`src/rtl/teller_scheduler.sv`:
```
`timescale 1ns/1ps
// teller_scheduler: round-robin dispatch of queued customers to free tellers,
// with per-teller service timers, a dequeue req/ack handshake and a served total.
module teller_scheduler #(
    parameter int NTELLER   = 3,
    parameter int SVC_TICKS = 8
) (
    input  logic               clk,
    input  logic               reset,
    input  logic               tick,
    input  logic [3:0]         qcount,
    input  logic [NTELLER-1:0] teller_en,
    input  logic [NTELLER-1:0] done,
    input  logic               deq_ack,
    output logic               deq_req,
    output logic [1:0]         assign_id,
    output logic [NTELLER-1:0] busy,
    output logic [1:0]         tcount,
    output logic [7:0]         served
);

    typedef enum logic [1:0] {IDLE, REQ, GAP} state_t;

    state_t             state_q, state_d;
    logic [1:0]         target_q, target_d;
    logic [1:0]         rrPtr_q, rrPtr_d;
    logic [NTELLER-1:0] busy_q, busy_d;
    logic [7:0]         timer_q [NTELLER];
    logic [7:0]         timer_d [NTELLER];
    logic [7:0]         served_q, served_d;
    logic [1:0]         tcount_q, tcount_d;

    logic [NTELLER-1:0] eligible;
    logic [NTELLER-1:0] complete;
    logic [1:0]         numDone;
    logic               found;
    logic [1:0]         pick;
    logic [2:0]         idx;

    assign eligible = teller_en & ~busy_q;

    // First eligible teller after the round-robin pointer, wrapping at NTELLER.
    always_comb begin
        found = 1'b0;
        pick  = '0;
        idx   = '0;
        for (int k = 1; k <= NTELLER; k++) begin
            idx = {1'b0, rrPtr_q} + 3'(k);
            if (idx >= 3'(NTELLER)) begin
                idx = idx - 3'(NTELLER);
            end
            if (!found && eligible[idx[1:0]]) begin
                found = 1'b1;
                pick  = idx[1:0];
            end
        end
    end

    always_comb begin
        busy_d   = busy_q;
        complete = '0;
        numDone  = '0;
        state_d  = state_q;
        target_d = target_q;
        rrPtr_d  = rrPtr_q;
        tcount_d = '0;
        for (int i = 0; i < NTELLER; i++) begin
            timer_d[i]  = timer_q[i];
            complete[i] = busy_q[i] && (done[i] || (tick && timer_q[i] == 8'd1));
            if (busy_q[i] && tick && timer_q[i] != 8'd0) begin
                timer_d[i] = timer_q[i] - 8'd1;
            end
            if (complete[i]) begin
                busy_d[i]  = 1'b0;
                timer_d[i] = 8'd0;
            end
            numDone  = numDone + 2'(complete[i]);
            tcount_d = tcount_d + 2'(teller_en[i]);
        end
        served_d = served_q + 8'(numDone);

        // An ack is applied after completions so a reload wins over a same-edge finish.
        unique case (state_q)
            IDLE: begin
                if (qcount != 4'd0 && found) begin
                    state_d  = REQ;
                    target_d = pick;
                    rrPtr_d  = pick;
                end
            end
            REQ: begin
                if (deq_ack) begin
                    busy_d[target_q]  = 1'b1;
                    timer_d[target_q] = 8'(SVC_TICKS);
                    state_d           = GAP;
                end
            end
            GAP:     state_d = IDLE;
            default: state_d = IDLE;
        endcase
    end

    always_ff @(posedge clk or posedge reset) begin
        if (reset) begin
            state_q  <= IDLE;
            target_q <= '0;
            rrPtr_q  <= 2'(NTELLER - 1);
            busy_q   <= '0;
            served_q <= '0;
            tcount_q <= '0;
            for (int i = 0; i < NTELLER; i++) begin
                timer_q[i] <= '0;
            end
        end else begin
            state_q  <= state_d;
            target_q <= target_d;
            rrPtr_q  <= rrPtr_d;
            busy_q   <= busy_d;
            served_q <= served_d;
            tcount_q <= tcount_d;
            for (int i = 0; i < NTELLER; i++) begin
                timer_q[i] <= timer_d[i];
            end
        end
    end

    assign deq_req   = (state_q == REQ);
    assign assign_id = deq_req ? target_q : 2'd0;
    assign busy      = busy_q;
    assign tcount    = tcount_q;
    assign served    = served_q;

endmodule
```
`config.mk`:
```
export PLATFORM = ihp-sg13g2
export DESIGN_NAME = teller_scheduler
export DESIGN_NICKNAME = d
export VERILOG_FILES = /design/src/rtl/teller_scheduler.sv
export SDC_FILE = /design/constraint.sdc
export NUM_CORES = 1
export LEC_CHECK = 0
export BUFFER_PORTS_ARGS = -buffer_cell sg13g2_buf_2
export CAP_MARGIN = 0
export CORE_ASPECT_RATIO = 2
export CORE_MARGIN = 22
export CORE_UTILIZATION = 45
export CTS_CLUSTER_DIAMETER = 40
export DETAILED_ROUTE_END_ITERATION = 10
export PLACE_DENSITY = 0.67
export SETUP_SLACK_MARGIN = 0.3
export SKIP_CTS_REPAIR_TIMING = 1
export SYNTH_ARGS = -nofsm -noshare
export SYNTH_HDL_FRONTEND = slang
export SYNTH_SLANG_ARGS = --single-unit
```
`constraint.sdc`:
```
create_clock -name clk -period 1.52 [get_ports clk]
set_input_delay 0.304 -clock clk [delete_from_list [all_inputs] [get_ports clk]]
set_output_delay 0.304 -clock clk [all_outputs]
set_load 0.01 [all_outputs]
```
**Word-level counts from Yosys, hierarchy flattened**

Cells that the tools add are included.

- Bits in registers: 43
- Word-level logic and storage cells: 111
- Output and inout bits: 16
- Bits of input ports: 14

- $lt $le $gt $ge: 10
- Reduce and logical (&&, ||, !) cells: 29
- Bitwise operators: 7
- Mux-type cells: 36
- Add/subtract/negate cells: 14
- Equality and inequality tests: 6

Operator list:

| kind | count |
|---|---|
| 8-bit two-way mux | 7 |
| 24-bit two-way mux | 2 |
| 8-bit by 1-bit equality test with 1-bit output (second input constant) | 3 |
| 8-bit nonzero test | 3 |
| 8-bit by 1-bit subtractor with 8-bit output (second input constant) | 3 |
| 21-bit bitwise AND | 1 |
| 21-bit inverter | 1 |
| 2-bit two-way mux | 9 |
| 1-bit logical AND | 17 |
| 8-bit demux with 2-bit select | 1 |
| 2-bit by 3-bit less-than comparator with 1-bit output (second input constant) | 4 |
| 1-bit two-way mux | 10 |
| 3-bit by 2-bit >= comparator with 1-bit output (second input constant) | 3 |
| 8-bit by 2-bit adder with 8-bit output | 1 |
| 2-bit by 2-bit adder with 3-bit output (second input constant) | 2 |
| 1-bit binary-select mux with 2-bit select | 3 |
| 3-bit two-way mux | 2 |
| 3-bit bitwise OR | 2 |
| 2-bit subtractor (second input constant) | 3 |
| 1-bit by 1-bit adder with 2-bit output | 2 |
| 2-bit by 1-bit adder with 2-bit output | 2 |
| 2-bit != test (second input constant) | 2 |
| 2-bit case mux with 2 select lines | 1 |
| 2-bit AND reduction | 2 |
| other kinds (13) | 16 |

**Depth between registers and ports, before layout**

Gate-level depths: netlist of run 1.

- Depth after elaboration: 15
- Depth in mapped cells: 8
- Mapped depth without buffers: 6

**Worst setup path after synthesis of run 1**

No wires, ideal clock.

- Path kind: input-to-reg
- Start point: in tick
- End point: reg served_q[1], in the netlist served[1]
- Data required time: 1395 ps
- Buffers on the path: 1
- Slack: 223 ps
- Arrival: 1171 ps
- Setup time: 125 ps
- Cell stages on the path: 7
- Path through: and2_1 > nand4_1 > a22oi_1 > buf_4 > a21oi_2 > a221oi_1 > xor2_1

- Word-level cells in the longest chain between the ends: 6
- Elaborated cells between the ends (all ways): 12
- Classes of those cells: 3 x add/sub; 9 x reduce/logical

Ends and longest elaborated chain:

| item | RTL line | text |
|---|---|---|
| start: declaration | 10 | `input logic tick,` |
| 1-bit logical AND | 69 | `complete[i] = busy_q[i] && (done[i] \|\| (tick && timer_q[i] == 8'd1));` |
| 1-bit logical OR | 69 |  |
| 1-bit logical AND | 69 |  |
| 1-bit by 1-bit adder with 2-bit output | 77 | `numDone = numDone + 2'(complete[i]);` |
| 2-bit by 1-bit adder with 2-bit output (*) | 77 |  |
| 8-bit by 2-bit adder with 8-bit output (*) | 80 | `served_d = served_q + 8'(numDone);` |
| named net served_d[1] | 30 | `logic [7:0] served_q, served_d;` |
| end signal: assignment | 119 | `served_q <= served_d;` |
| end: declaration | 30 |  |

Mark *: on every way through the listed nets, which the timed path passes. The rest lies on a longest branch.
A chain may end at the register's enable or synchronous reset.

**Worst setup path in the final report of run 1**

- Start point: reg timer_q[2] (netlist name)
- End point: reg served_q[1], in the netlist served[1]

- Word-level cells in the longest chain between the ends: 6

Ends and longest elaborated chain:

| item | RTL line | text |
|---|---|---|
| start: declaration | 28 | `logic [7:0] timer_q [NTELLER];` |
| start signal: indexed assignment | 122 | `timer_q[i] <= timer_d[i];` |
| 8-bit by 1-bit equality test with 1-bit output | 69 |  |
| 1-bit logical AND | 69 |  |
| 1-bit logical OR | 69 |  |
| 1-bit logical AND | 69 |  |
| 2-bit by 1-bit adder with 2-bit output | 77 |  |
| 8-bit by 2-bit adder with 8-bit output | 80 |  |
| named net served_d[1] | 30 |  |

The timed path passes the listed nets, and every way through them passes these cells.

==> metrics.md, run 1 <==
| Metric | Value |
|---|---|
| Status | completed |
| Number of vias per cell | 6.076 |
| P_int | 2764 uW |
| Worst-Skew Late Latency | 0.23 ns |
| CTS Root Cell | buf_4 |
| Worst Path Arrival | 1.45 ns |
| Metal2 Usage GRT | 15.91% |
| Routability Congestion | 0.5055 |
| Reg-to-reg endpoint | served[1] |
| Worst-path clk slew | 0.05 ns |
| Worst Hold Class | in2reg |
| Worst Hold Depth | 2 |
| Final Critical Period | 1.350 ns |
| Post-DR wirelength/cell | 23.24 um |
| Sequential element share of the synthesized area | 48.42% |
| Synthesized cell area | 4249 um^2 |
| FP Rows | 36 |
| Tcrit/Tclk final | 88.79% |
| FF+latch area | 2072 um^2 |
| Gr usage total | 5.646% |
| Synth Area per Inst | 15.80 um^2 |
| DP Wirelength | 6186 um |
| Max Clk Rate | 741.0 MHz |
| Clock Path Buffers | 2 |
| Multi-input logic area | 2141 um^2 |
| CP Data Required Time | 1.62 ns |
| Setup TNS | 0 ns |
| CP max stage delay | 0.22 ns |
| Worst slack, placed | 0.01554 ns |
| DP Area | 4656 um^2 |
| Crit-path max FO | 3 |
| Setup violators final | 0 |
| CP max stage cell | nand4_1 |
| Antenna Nets Post-Route | 0 |
| Crit Reg-Reg Startpoint | timer_q[2] |
| CP endpoint kind | register |
| Grt Metal4 use | 0% |
| Share of cells above drive strength 1 | 21.28% |
| Clock sinks | 42 |
| P_leak | 0.2876 uW |
| Clock power frac | 12.6% |
| Max transition margin | 88.93% |
| Slew Viols, Final | 0 |
| Port Buf Inserts | 29 |
| Remaining Overflow, GRT | 0 |
| Crit start category | register |
| CTS tree | done |
| Layout Cell Area excl Fill | 4986 um^2 |
| Drt pass-1 iters | 4 |
| Net Sw Power | 1129 uW |
| Grt Metal3 use | 7.641% |
| Area Overhead vs Synth | 17.34% |
| Layout Skew | 0.01083 ns |
| Inserted Clock Buffers | 9 |
| Pin count of the biggest net entering global routing | 9 |
| Cells after Synth | 269 |
| WHS | 0.2270 ns |
| Vias in the first global route | 2,008 |
| Compound-gate portion of the synthesized area | 11.18% |
| Max-fanout violation count | 0 |
| Die Area | 20,450 um^2 |
| Die height | 181.4 um |
| # diodes | 0 |
| Top delay family on crit path | simple AND/OR/NAND/NOR gates |
| Largest family of logic cells by synthesized area | simple AND/OR/NAND/NOR gates |
| Worst Max-Slew Pin Slew | 0.2776 ns |
| Residual DRC | 0 |
| Worst Hold Endpoint | state_q[0] |
| Gr busiest metal | Metal2 |
| Initial core utilization | 45.81% |
| Crit-path cells | nor4_2 > nand4_1 > a22oi_1 > buf_1 > a21oi_2 > a221oi_1 > xor2_1 |
| Core area | 9275 um^2 |
| MaxCap Viol Count | 0 |
| Gate power share | 28.3% |
| Setup CP Type | reg2reg |
| Via Count | 2,084 |
| Layout Utilization | 53.76% |
| Fillers | 543 |
| Warnings from Yosys | 1 |
| Routed Wire Length | 7970 um |
| Hold_sp | deq_ack |
| Xor-xnor portion of the synthesized cell area | 6.832% |
| Post-synthesis mux area share | 0% |
| H-tree Lvls | 3 |
| First-iteration detailed-routing DRC count | 114 |
| Die X | 112.7 um |
| I/O pin total | 30 |
| Tapcell Cnt | 0 |
| Sequential power share | 59.1% |
| Global-route wire length before repair | 12,650 um |
| Switching Fraction | 29.00% |
| Distinct cells, synth | 31 |
| RSZ-0062 raised after global routing | yes |
| R2R Setup Slk | 0.17 ns |
| Hold Vio Cnt, Final | 0 |
| Syn Nets | 283 |
| Antenna violations before repair | 0 |
| Post-synthesis simple-gate area fraction | 31.04% |
| Pwr dens | 780.8 nW/um^2 |
| CP bufs+invs | 1 |
| Synth Register Bits | 42 |
| Max IR drop VDD | 6.249 mV |
| R2R depth | 7 |
| Worst setup margin | 0.1704 ns |
| Final #Nets | 353 |
metrics by stage:
step	std cells	total power (uW)
after floorplan	269	2950
after detailed placement	316	3368
after global placement	316	3349
after CTS	331	3853
final	343	3893
after global routing	343	4124
logic make-up (layout without fill, tap and decap cells):
logic type / count (synthesis) / in the layout
and+or+nand+nor: 142 / 142
buffers and inverters: 16 / 90
AOI/OAI and AO/OA: 49 / 49
DFF: 42 / 42
xor gates and xnor gates: 20 / 20
power by group through the flow:
stage | sequential [uW] | clock, uW | combinational, uW
3_3_place_gp | 2300 | 0 | 1050
5_1_grt | 2340 | 546 | 1240
6_report | 2300 | 490 | 1100
4_1_cts | 2280 | 501 | 1070
3_5_place_dp | 2300 | 0 | 1060
2_1_floorplan | 2250 | 0 | 700
layout make-up:
cell class,count,area share (%)
repair buffers,65,11.10
flip-flops and latches,42,41.56
clock buffers,9,2.620
multi-input cells,211,42.94
inverters,10,1.128
clock inverters,6,0.6550
state kept, by name, summed over array words and instances (netlist names):
signal	flops
busy	3
state_q	2
served	8
target_q	2
rrPtr_q	1
tcount	2
timer_q	24
Yosys cell counts (all sizes together):
master / n / area [um^2]
and4: 1 / 14.52
buf: 6 / 52.62
xor2: 11 / 159.7
inv: 10 / 54.43
xnor2: 9 / 130.6
a221oi: 1 / 14.52
nor2: 20 / 145.2
a22oi: 3 / 32.55
or2: 1 / 9.072
dfrbpq: 42 / 2058
nor3: 10 / 105.2
and2: 17 / 154.2
or3: 1 / 12.70
o21ai: 15 / 136.1
a21o: 4 / 50.80
or4: 1 / 14.52
nand2b: 8 / 72.58
nand3b: 9 / 114.3
nor4: 6 / 97.98
nand4: 13 / 141.5
nand3: 9 / 81.65
a21oi: 26 / 241.3
and3: 1 / 12.70
nor2b: 5 / 45.36
nand2: 40 / 297.6
routing by layer:
layer | up-vias | routed length, um
Metal1 | 1116 | -
Metal2 | 932 | 4611
Metal3 | 36 | 3070
Metal4 | 0 | 288
Metal5 | - | 0
how the worst max path moves through the flow:
stage / startpoint / to / slack [ns] / cells after the start
after detailed placement: tick / served[3] / 0.02 / 8
after floorplan: tick / served[1] / 0.25 / 7
after global routing: timer_q[2] / served[1] / 0.05 / 7
after CTS: timer_q[2] / served[3] / 0.12 / 7
after global placement: tick / served[3] / 0.06 / 8
final: timer_q[2] / served[1] / 0.17 / 7
placed cells by master, fill, tap and decap left out, types with 2 or more instances in the layout:
cell,instances
nor2b_1,5
nand2_2,4
nor2_1,19
nand2_1,36
a21oi_1,22
nor4_2,4
dfrbpq_2,8
o21ai_1,15
a21o_1,4
buf_2,36
a22oi_1,3
xor2_1,11
nor4_1,2
buf_1,28
nor3_2,3
inv_1,15
nand2b_2,2
nor3_1,7
nand4_1,13
nand3b_1,9
a21oi_2,4
dfrbpq_1,34
and2_1,17
xnor2_1,9
nand3_1,9
buf_4,9
nand2b_1,6
Power figures use the tool's default switching activity.
==> run 2, diff against run 1 <==
--- a/config.mk
+++ b/config.mk
@@ -12,7 +12,7 @@
 export CORE_UTILIZATION = 45
 export CTS_CLUSTER_DIAMETER = 40
 export DETAILED_ROUTE_END_ITERATION = 10
-export PLACE_DENSITY = 0.67
+export PLACE_DENSITY_LB_ADDON = 0.25
 export SETUP_SLACK_MARGIN = 0.3
 export SKIP_CTS_REPAIR_TIMING = 1
 export SYNTH_ARGS = -nofsm -noshare
==> run 2 against run 1 <==
Effect of this change:
- sequential power hardly changed
- sequential share of layout area fell by 0.87 points
- worst setup slack worse by 0.036 ns
- maximum frequency decreased by 2.6%
- die area did not move
- count of clock-buffer cells in the layout is the same
- cell area grew 2.2%
- total power is 1.2% higher
- worst hold slack worse by 0.0024 ns
- first-iteration DRC count up 9.6%
- clock skew fell by 0.0077 ns
==> metrics.md, run 2 (synthesis results as in run 1) <==
| Metric | Value |
|---|---|
| Core area | 9275 um^2 (unchanged) |
| Number of vias per cell | 6.123 (+0.78%) |
| Worst-path clk slew | 0.05 ns (about the same) |
| Setup TNS | 0 ns (unchanged) |
| Max-fanout violation count | 0 (unchanged) |
| CP max stage cell | dfrbpq_2 |
| Grt Metal4 use | 0% (unchanged) |
| CP Data Required Time | 1.63 ns (about the same) |
| Residual DRC | 0 (unchanged) |
| Crit-path cells | nor4_2 > nand4_1 > buf_2 > a22oi_1 > buf_4 > nand4_1 > nand4_1 > xor2_1 |
| Top delay family on crit path | simple AND/OR/NAND/NOR gates |
| Crit-path max FO | 8 (+5) |
| Via Count | 2,137 (+2.5%) |
| Tcrit/Tclk final | 91.15% (+2.4 points) |
| CP endpoint kind | register |
| Worst Max-Slew Pin Slew | 0.2945 ns (+0.01684 ns) |
| Max transition margin | 88.26% (-0.67 points) |
| Gr busiest metal | Metal2 |
| Port Buf Inserts | 29 (unchanged) |
| Status | completed |
| CP max stage delay | 0.20 ns (-0.02 ns) |
| H-tree Lvls | 3 (unchanged) |
| Gr usage total | 5.590% (-0.056 points) |
| Max Clk Rate | 721.8 MHz (-2.6%) |
| FP Rows | 36 (unchanged) |
| Most frequent cell on the critical path | nand4_1 |
| Top reg by flops | timer_q |
| DP Area | 4670 um^2 (+0.31%) |
| Slew Viols, Final | 0 (unchanged) |
| CTS tree | done |
| Routability Congestion | 0.4971 (-1.7%) |
| Worst-Skew Late Latency | 0.23 ns (about the same) |
| I/O pin total | 30 (unchanged) |
| Antenna violations before repair | 0 (unchanged) |
| Worst Hold Class | in2reg |
| RSZ-0062 raised after global routing | yes |
| Area Overhead vs Synth | 19.94% |
| Worst Path Arrival | 1.49 ns (+0.04 ns) |
| Post-DR wirelength/cell | 22.89 um (-1.5%) |
| Die X | 112.7 um (unchanged) |
| Grt Metal3 use | 7.767% (+0.13 points) |
| Final Critical Period | 1.385 ns (+0.03588 ns) |
| MaxCap Viol Count | 0 (unchanged) |
| DP Wirelength | 6172 um (-0.22%) |
| Crit start category | register |
| Inserted Clock Buffers | 9 (unchanged) |
| Antenna Nets Post-Route | 0 (unchanged) |
| Metal2 Usage GRT | 15.49% (-0.42 points) |
| Pin count of the biggest net entering global routing | 9 (unchanged) |
| Clock sinks | 42 (unchanged) |
| Remaining Overflow, GRT | 0 (unchanged) |
| Pwr dens | 772.8 nW/um^2 (-1.0%) |
| First-iteration detailed-routing DRC count | 125 (+9.6%) |
| Tapcell Cnt | 0 (unchanged) |
| Hold Vio Cnt, Final | 0 (unchanged) |
| Share of cells above drive strength 1 | 24.64% (+3.4 points) |
| Leading cell type in the layout, fill and taps excluded | buf_2 |
| CP bufs+invs | 2 (+1) |
| Vias in the first global route | 2,031 (+1.1%) |
| Setup CP Type | reg2reg |
| Most frequent cells in the layout | buf_2 (38), nand2_1 (36), dfrbpq_1 (33) |
| Die height | 181.4 um (unchanged) |
| Max IR drop VDD | 4.124 mV (-34%) |
| CTS Root Cell | buf_4 |
| Routed Wire Length | 7989 um (+0.24%) |
| Max reg flops | 24 (unchanged) |
| Initial core utilization | 45.81% (unchanged) |
| Final #Nets | 359 (+1.7%) |
| Drt pass-1 iters | 4 (unchanged) |
| Die Area | 20,450 um^2 (unchanged) |
| Setup violators final | 0 (unchanged) |
| Layout Cell Area excl Fill | 5097 um^2 (+2.2%) |
| Layout Skew | 0.003176 ns (-0.007654 ns) |
| P_leak | 0.2822 uW (-1.9%) |
| # diodes | 0 (unchanged) |
| Clock Path Buffers | 2 (unchanged) |
| Global-route wire length before repair | 12,510 um (-1.1%) |
run 2: changes by cell type in the layout (fill, tap and decap cells not counted), sizes merged:
cell / previous run / this run
buf: 74 / 80
run 2: cell type report:
class,count,area [um^2]
fill,550,4179
multi-input combinational,211,2179
sequential,42,2074
timing repair buffer,71,624.2
clock buffer,9,130.6
inverter,10,56.25
clock inverter,6,32.66
run 2: layer usage:
metal   wire length, um  up-vias
Metal5               12        -
Metal2             4580      964
Metal3             3139       49
Metal1                -     1122
Metal4              258        2
run 2: path summary, 6_finish.rpt:
| kind | cells past startpoint | slack (ns) | start | to |
|---|---|---|---|---|
| max | 8 | 0.13 | timer_q[17] | served[6] |
| min | 2 | 0.22 | deq_ack | state_q[0] |
| max reg2reg | 8 | 0.13 | timer_q[17] | served[6] |
| min reg2reg | 1 | 0.29 | served[5] | served[5] |
| max in group asynchronous | 4 | 0.82 | reset | timer_q[7] |
| min in group asynchronous | 2 | 0.31 | reset | timer_q[20] |
run 2: metrics by stage:
stage	hold slack, ns	instances	power [uW]	util (%)	setup slack, ns
finish	0.2246	349	3939	54.95	0.1345
global route	0.2084	349	4168	54.95	0.007767
CTS	0.2150	333	3838	52.11	0.1091
detailed placement	0.2790	318	3346	50.35	0.05211
global placement	0.2741	318	3335	50.35	0.09608
floorplan	0.2634	269	2950	-	0.2518
run 2: power breakdown:
part	total [uW]	switching, uW	internal, uW
Clock	486	256	229
Sequential	2300	266	2030
Combinational	1160	620	536
==> run 3, diff against run 2 <==
==> constraint.sdc (replaced) <==
create_clock -name clk -period 1.11 [get_ports clk]
set_input_delay 0.222 -clock clk [delete_from_list [all_inputs] [get_ports clk]]
set_output_delay 0.222 -clock clk [all_outputs]
set_load 0.01 [all_outputs]
==> run 3 against run 2 <==
Effect of this change:
- the flow now finishes with violations (setup timing)
- register-to-register slack got worse by 0.46 ns
- critical path type unchanged
- sequential share of layout area fell by 5.4 points
- largest power group unchanged
- count of clock-buffer cells in the layout rose by 1
- cell area rose by 16%
- first-iteration DRC count fell by 18%
- highest routed layer unchanged
- global-route usage rose by 0.51 points
- worst setup slack got worse by 0.46 ns
- combinational power rose by 100%
- utilization rose by 8.9 points
- maximum frequency fell by 3.5%
==> metrics.md, run 3 (synthesis results as in run 1) <==
| Metric | Value |
|---|---|
| Status | complete, but fails checks |
| Failing checks | setup timing |
| Residual DRC | 0 (unchanged) |
| CTS Root Cell | buf_4 |
| Routed Wire Length | 9401 um (+18%) |
| CP Data Required Time | 1.22 ns (-0.41 ns) |
| Number of vias per cell | 5.755 (-6.0%) |
| Inserted Clock Buffers | 9 (unchanged) |
| CP endpoint kind | register |
| Tcrit/Tclk final | 129.4% (+38 points) |
| R2R Setup Slk | -0.33 ns (-0.46 ns) |
| MaxCap Viol Count | 0 (unchanged) |
| Setup violators final | 30 (+30) |
| Via Count | 2,446 (+14%) |
| Leading cell type in the layout, fill and taps excluded | buf_1 |
| Worst Max-Slew Pin Slew | 0.3249 ns (+0.03046 ns) |
| H-tree Lvls | 3 (unchanged) |
| Pwr dens | 1029 nW/um^2 (+33%) |
| DP Wirelength | 6847 um (+11%) |
| Worst Hold Depth | 2 (unchanged) |
| Top reg by flops | timer_q |
| Max Clk Rate | 696.2 MHz (-3.5%) |
| Slew Viols, Final | 0 (unchanged) |
| Fillers | 495 (-10%) |
| Layout Cells excl Fill | 425 (+22%) |
| FF+latch area | 2090 um^2 (+0.79%) |
| RSZ-0062 raised after global routing | yes |
| Worst-path clk slew | 0.05 ns (about the same) |
| Antenna Nets Post-Route | 0 (unchanged) |
| Worst Path Arrival | 1.55 ns (+0.06 ns) |
| Worst Hold Class | in2reg |
| Most frequent cells in the layout | buf_1 (90), buf_2 (45), nand2_1 (27) |
| Reg-to-reg endpoint | served[2] |
| Setup CP Type | reg2reg |
| Crit Reg-Reg Startpoint | timer_q[4] |
| Initial core utilization | 45.81% (unchanged) |
| Final Critical Period | 1.436 ns (+0.05088 ns) |
| Drt pass-1 iters | 4 (unchanged) |
| Crit-path max FO | 8 (unchanged) |
| Area Overhead vs Synth | 39.45% |
| Pin count of the biggest net entering global routing | 9 (unchanged) |
| Metal4 wire length | 359 um (+39%) |
| Clock Path Buffers | 2 (unchanged) |
| CTS tree | done |
| Gr usage total | 6.103% (+0.51 points) |
| Die height | 181.4 um (unchanged) |
| Max reg flops | 24 (unchanged) |
| Hold Vio Cnt, Final | 0 (unchanged) |
| Antenna violations before repair | 0 (unchanged) |
| Worst setup margin | -0.3263 ns (-0.4609 ns) |
| Metal2 wire length | 5662 um (+24%) |
| Hold_sp | teller_en[1] |
| Layout Skew | 0.003658 ns (+0.0004818 ns) |
| Worst Hold Endpoint | tcount[0] |
| Placed cell count | 386 (+21%) |
| Max IR drop VDD | 17.87 mV (+330%) |
| P_leak | 0.2440 uW (-14%) |
| Tapcell Cnt | 0 (unchanged) |
| # diodes | 0 (unchanged) |
| Max transition margin | 87.04% (-1.2 points) |
| Max-fanout violation count | 0 (unchanged) |
| Layout Utilization | 63.89% (+8.9 points) |
| FP Rows | 36 (unchanged) |
| Worst-Skew Late Latency | 0.24 ns (about the same) |
| Vias in the first global route | 2,218 (+9.2%) |
| Crit start category | register |
| Highest metal used | Metal5 |
| Die Area | 20,450 um^2 (unchanged) |
| R2R depth | 9 (+1) |
| Final #Nets | 434 (+21%) |
| Share of cells above drive strength 1 | 31.76% (+7.1 points) |
| Remaining Overflow, GRT | 0 (unchanged) |
| Global-route wire length before repair | 13,450 um (+7.5%) |
| Post-DR wirelength/cell | 22.12 um (-3.4%) |
| Metal3 wire len | 3350 um (+6.7%) |
| Core area | 9275 um^2 (unchanged) |
| Port Buf Inserts | 29 (unchanged) |
| Routability Congestion | 0.5097 (+2.5%) |
| I/O pin total | 30 (unchanged) |
| First-iteration detailed-routing DRC count | 103 (-18%) |
| Multi-input logic area | 2290 um^2 (+5.1%) |
| Die X | 112.7 um (unchanged) |
| Clock sinks | 42 (unchanged) |
run 3: changes by cell type in the layout (fill, tap and decap cells not counted), moves of 7 or more:
| cell | delta |
|---|---|
| dfrbpq_2 | +9 |
| nand2_1 | -9 |
| dfrbpq_1 | -9 |
| buf_1 | +60 |
| buf_8 | +8 |
| nand2_2 | +9 |
| buf_2 | +7 |
run 3: how the worst max path moves through the flow:
stage | depth (start not counted) | to | from | slack [ns]
final | 9 | served[2] | timer_q[4] | -0.33
after global routing | 8 | served[2] | timer_q[23] | -0.40
after CTS | 8 | served[3] | timer_q[23] | -0.28
after detailed placement | 8 | served[3] | timer_q[23] | -0.26
after global placement | 7 | served[2] | tick | -0.23
after floorplan | 7 | served[1] | timer_q[2] | -0.16
run 3: per-layer routing:
layer / vias to the layer above / GRT usage (%)
Metal5: - / 0
Metal4: 3 / 0
Metal1: 1282 / -
Metal3: 66 / 7.785
Metal2: 1095 / 17.81
run 3: where the power goes:
group	switching (uW)	internal [uW]	total, uW
Clock	376	324	700
Combinational	1170	1160	2320
Sequential	280	2800	3080
Total	1820	4280	6100
run 3: final cells by class:
type                       count  area share (%)
clock buffer                  10           2.327
clock inverter                 6          0.5511
inverter                      10          0.9492
multi-input combinational    211           38.64
sequential                    42           35.27
timing repair buffer         146           22.26
run 3: worst max-delay path, stage by stage (launching register included):
cell and delay [ns]:
dfrbpq_2 0.19, nor4_2 0.19, nand4_1 0.16, buf_2 0.14, a22oi_1 0.11, buf_4 0.15
buf_1 0.08, o21ai_1 0.07, nand4_1 0.09, xor2_1 0.12
run 3: through the flow:
step                      hold slack (ns)  cell area (um^2)  total power, uW  TNS (ns)  worst slack (ns)
after floorplan                    0.2634              4280             4062    -1.242           -0.1610
after global placement             0.2874              5189             4882    -4.153           -0.2304
after detailed placement           0.2902              5189             4916    -4.756           -0.2603
after CTS                          0.1390              5360             5617    -4.370           -0.2830
after global routing               0.1250              5926             6437    -6.696           -0.4012
final                              0.1531              5926             6100    -3.938           -0.3263
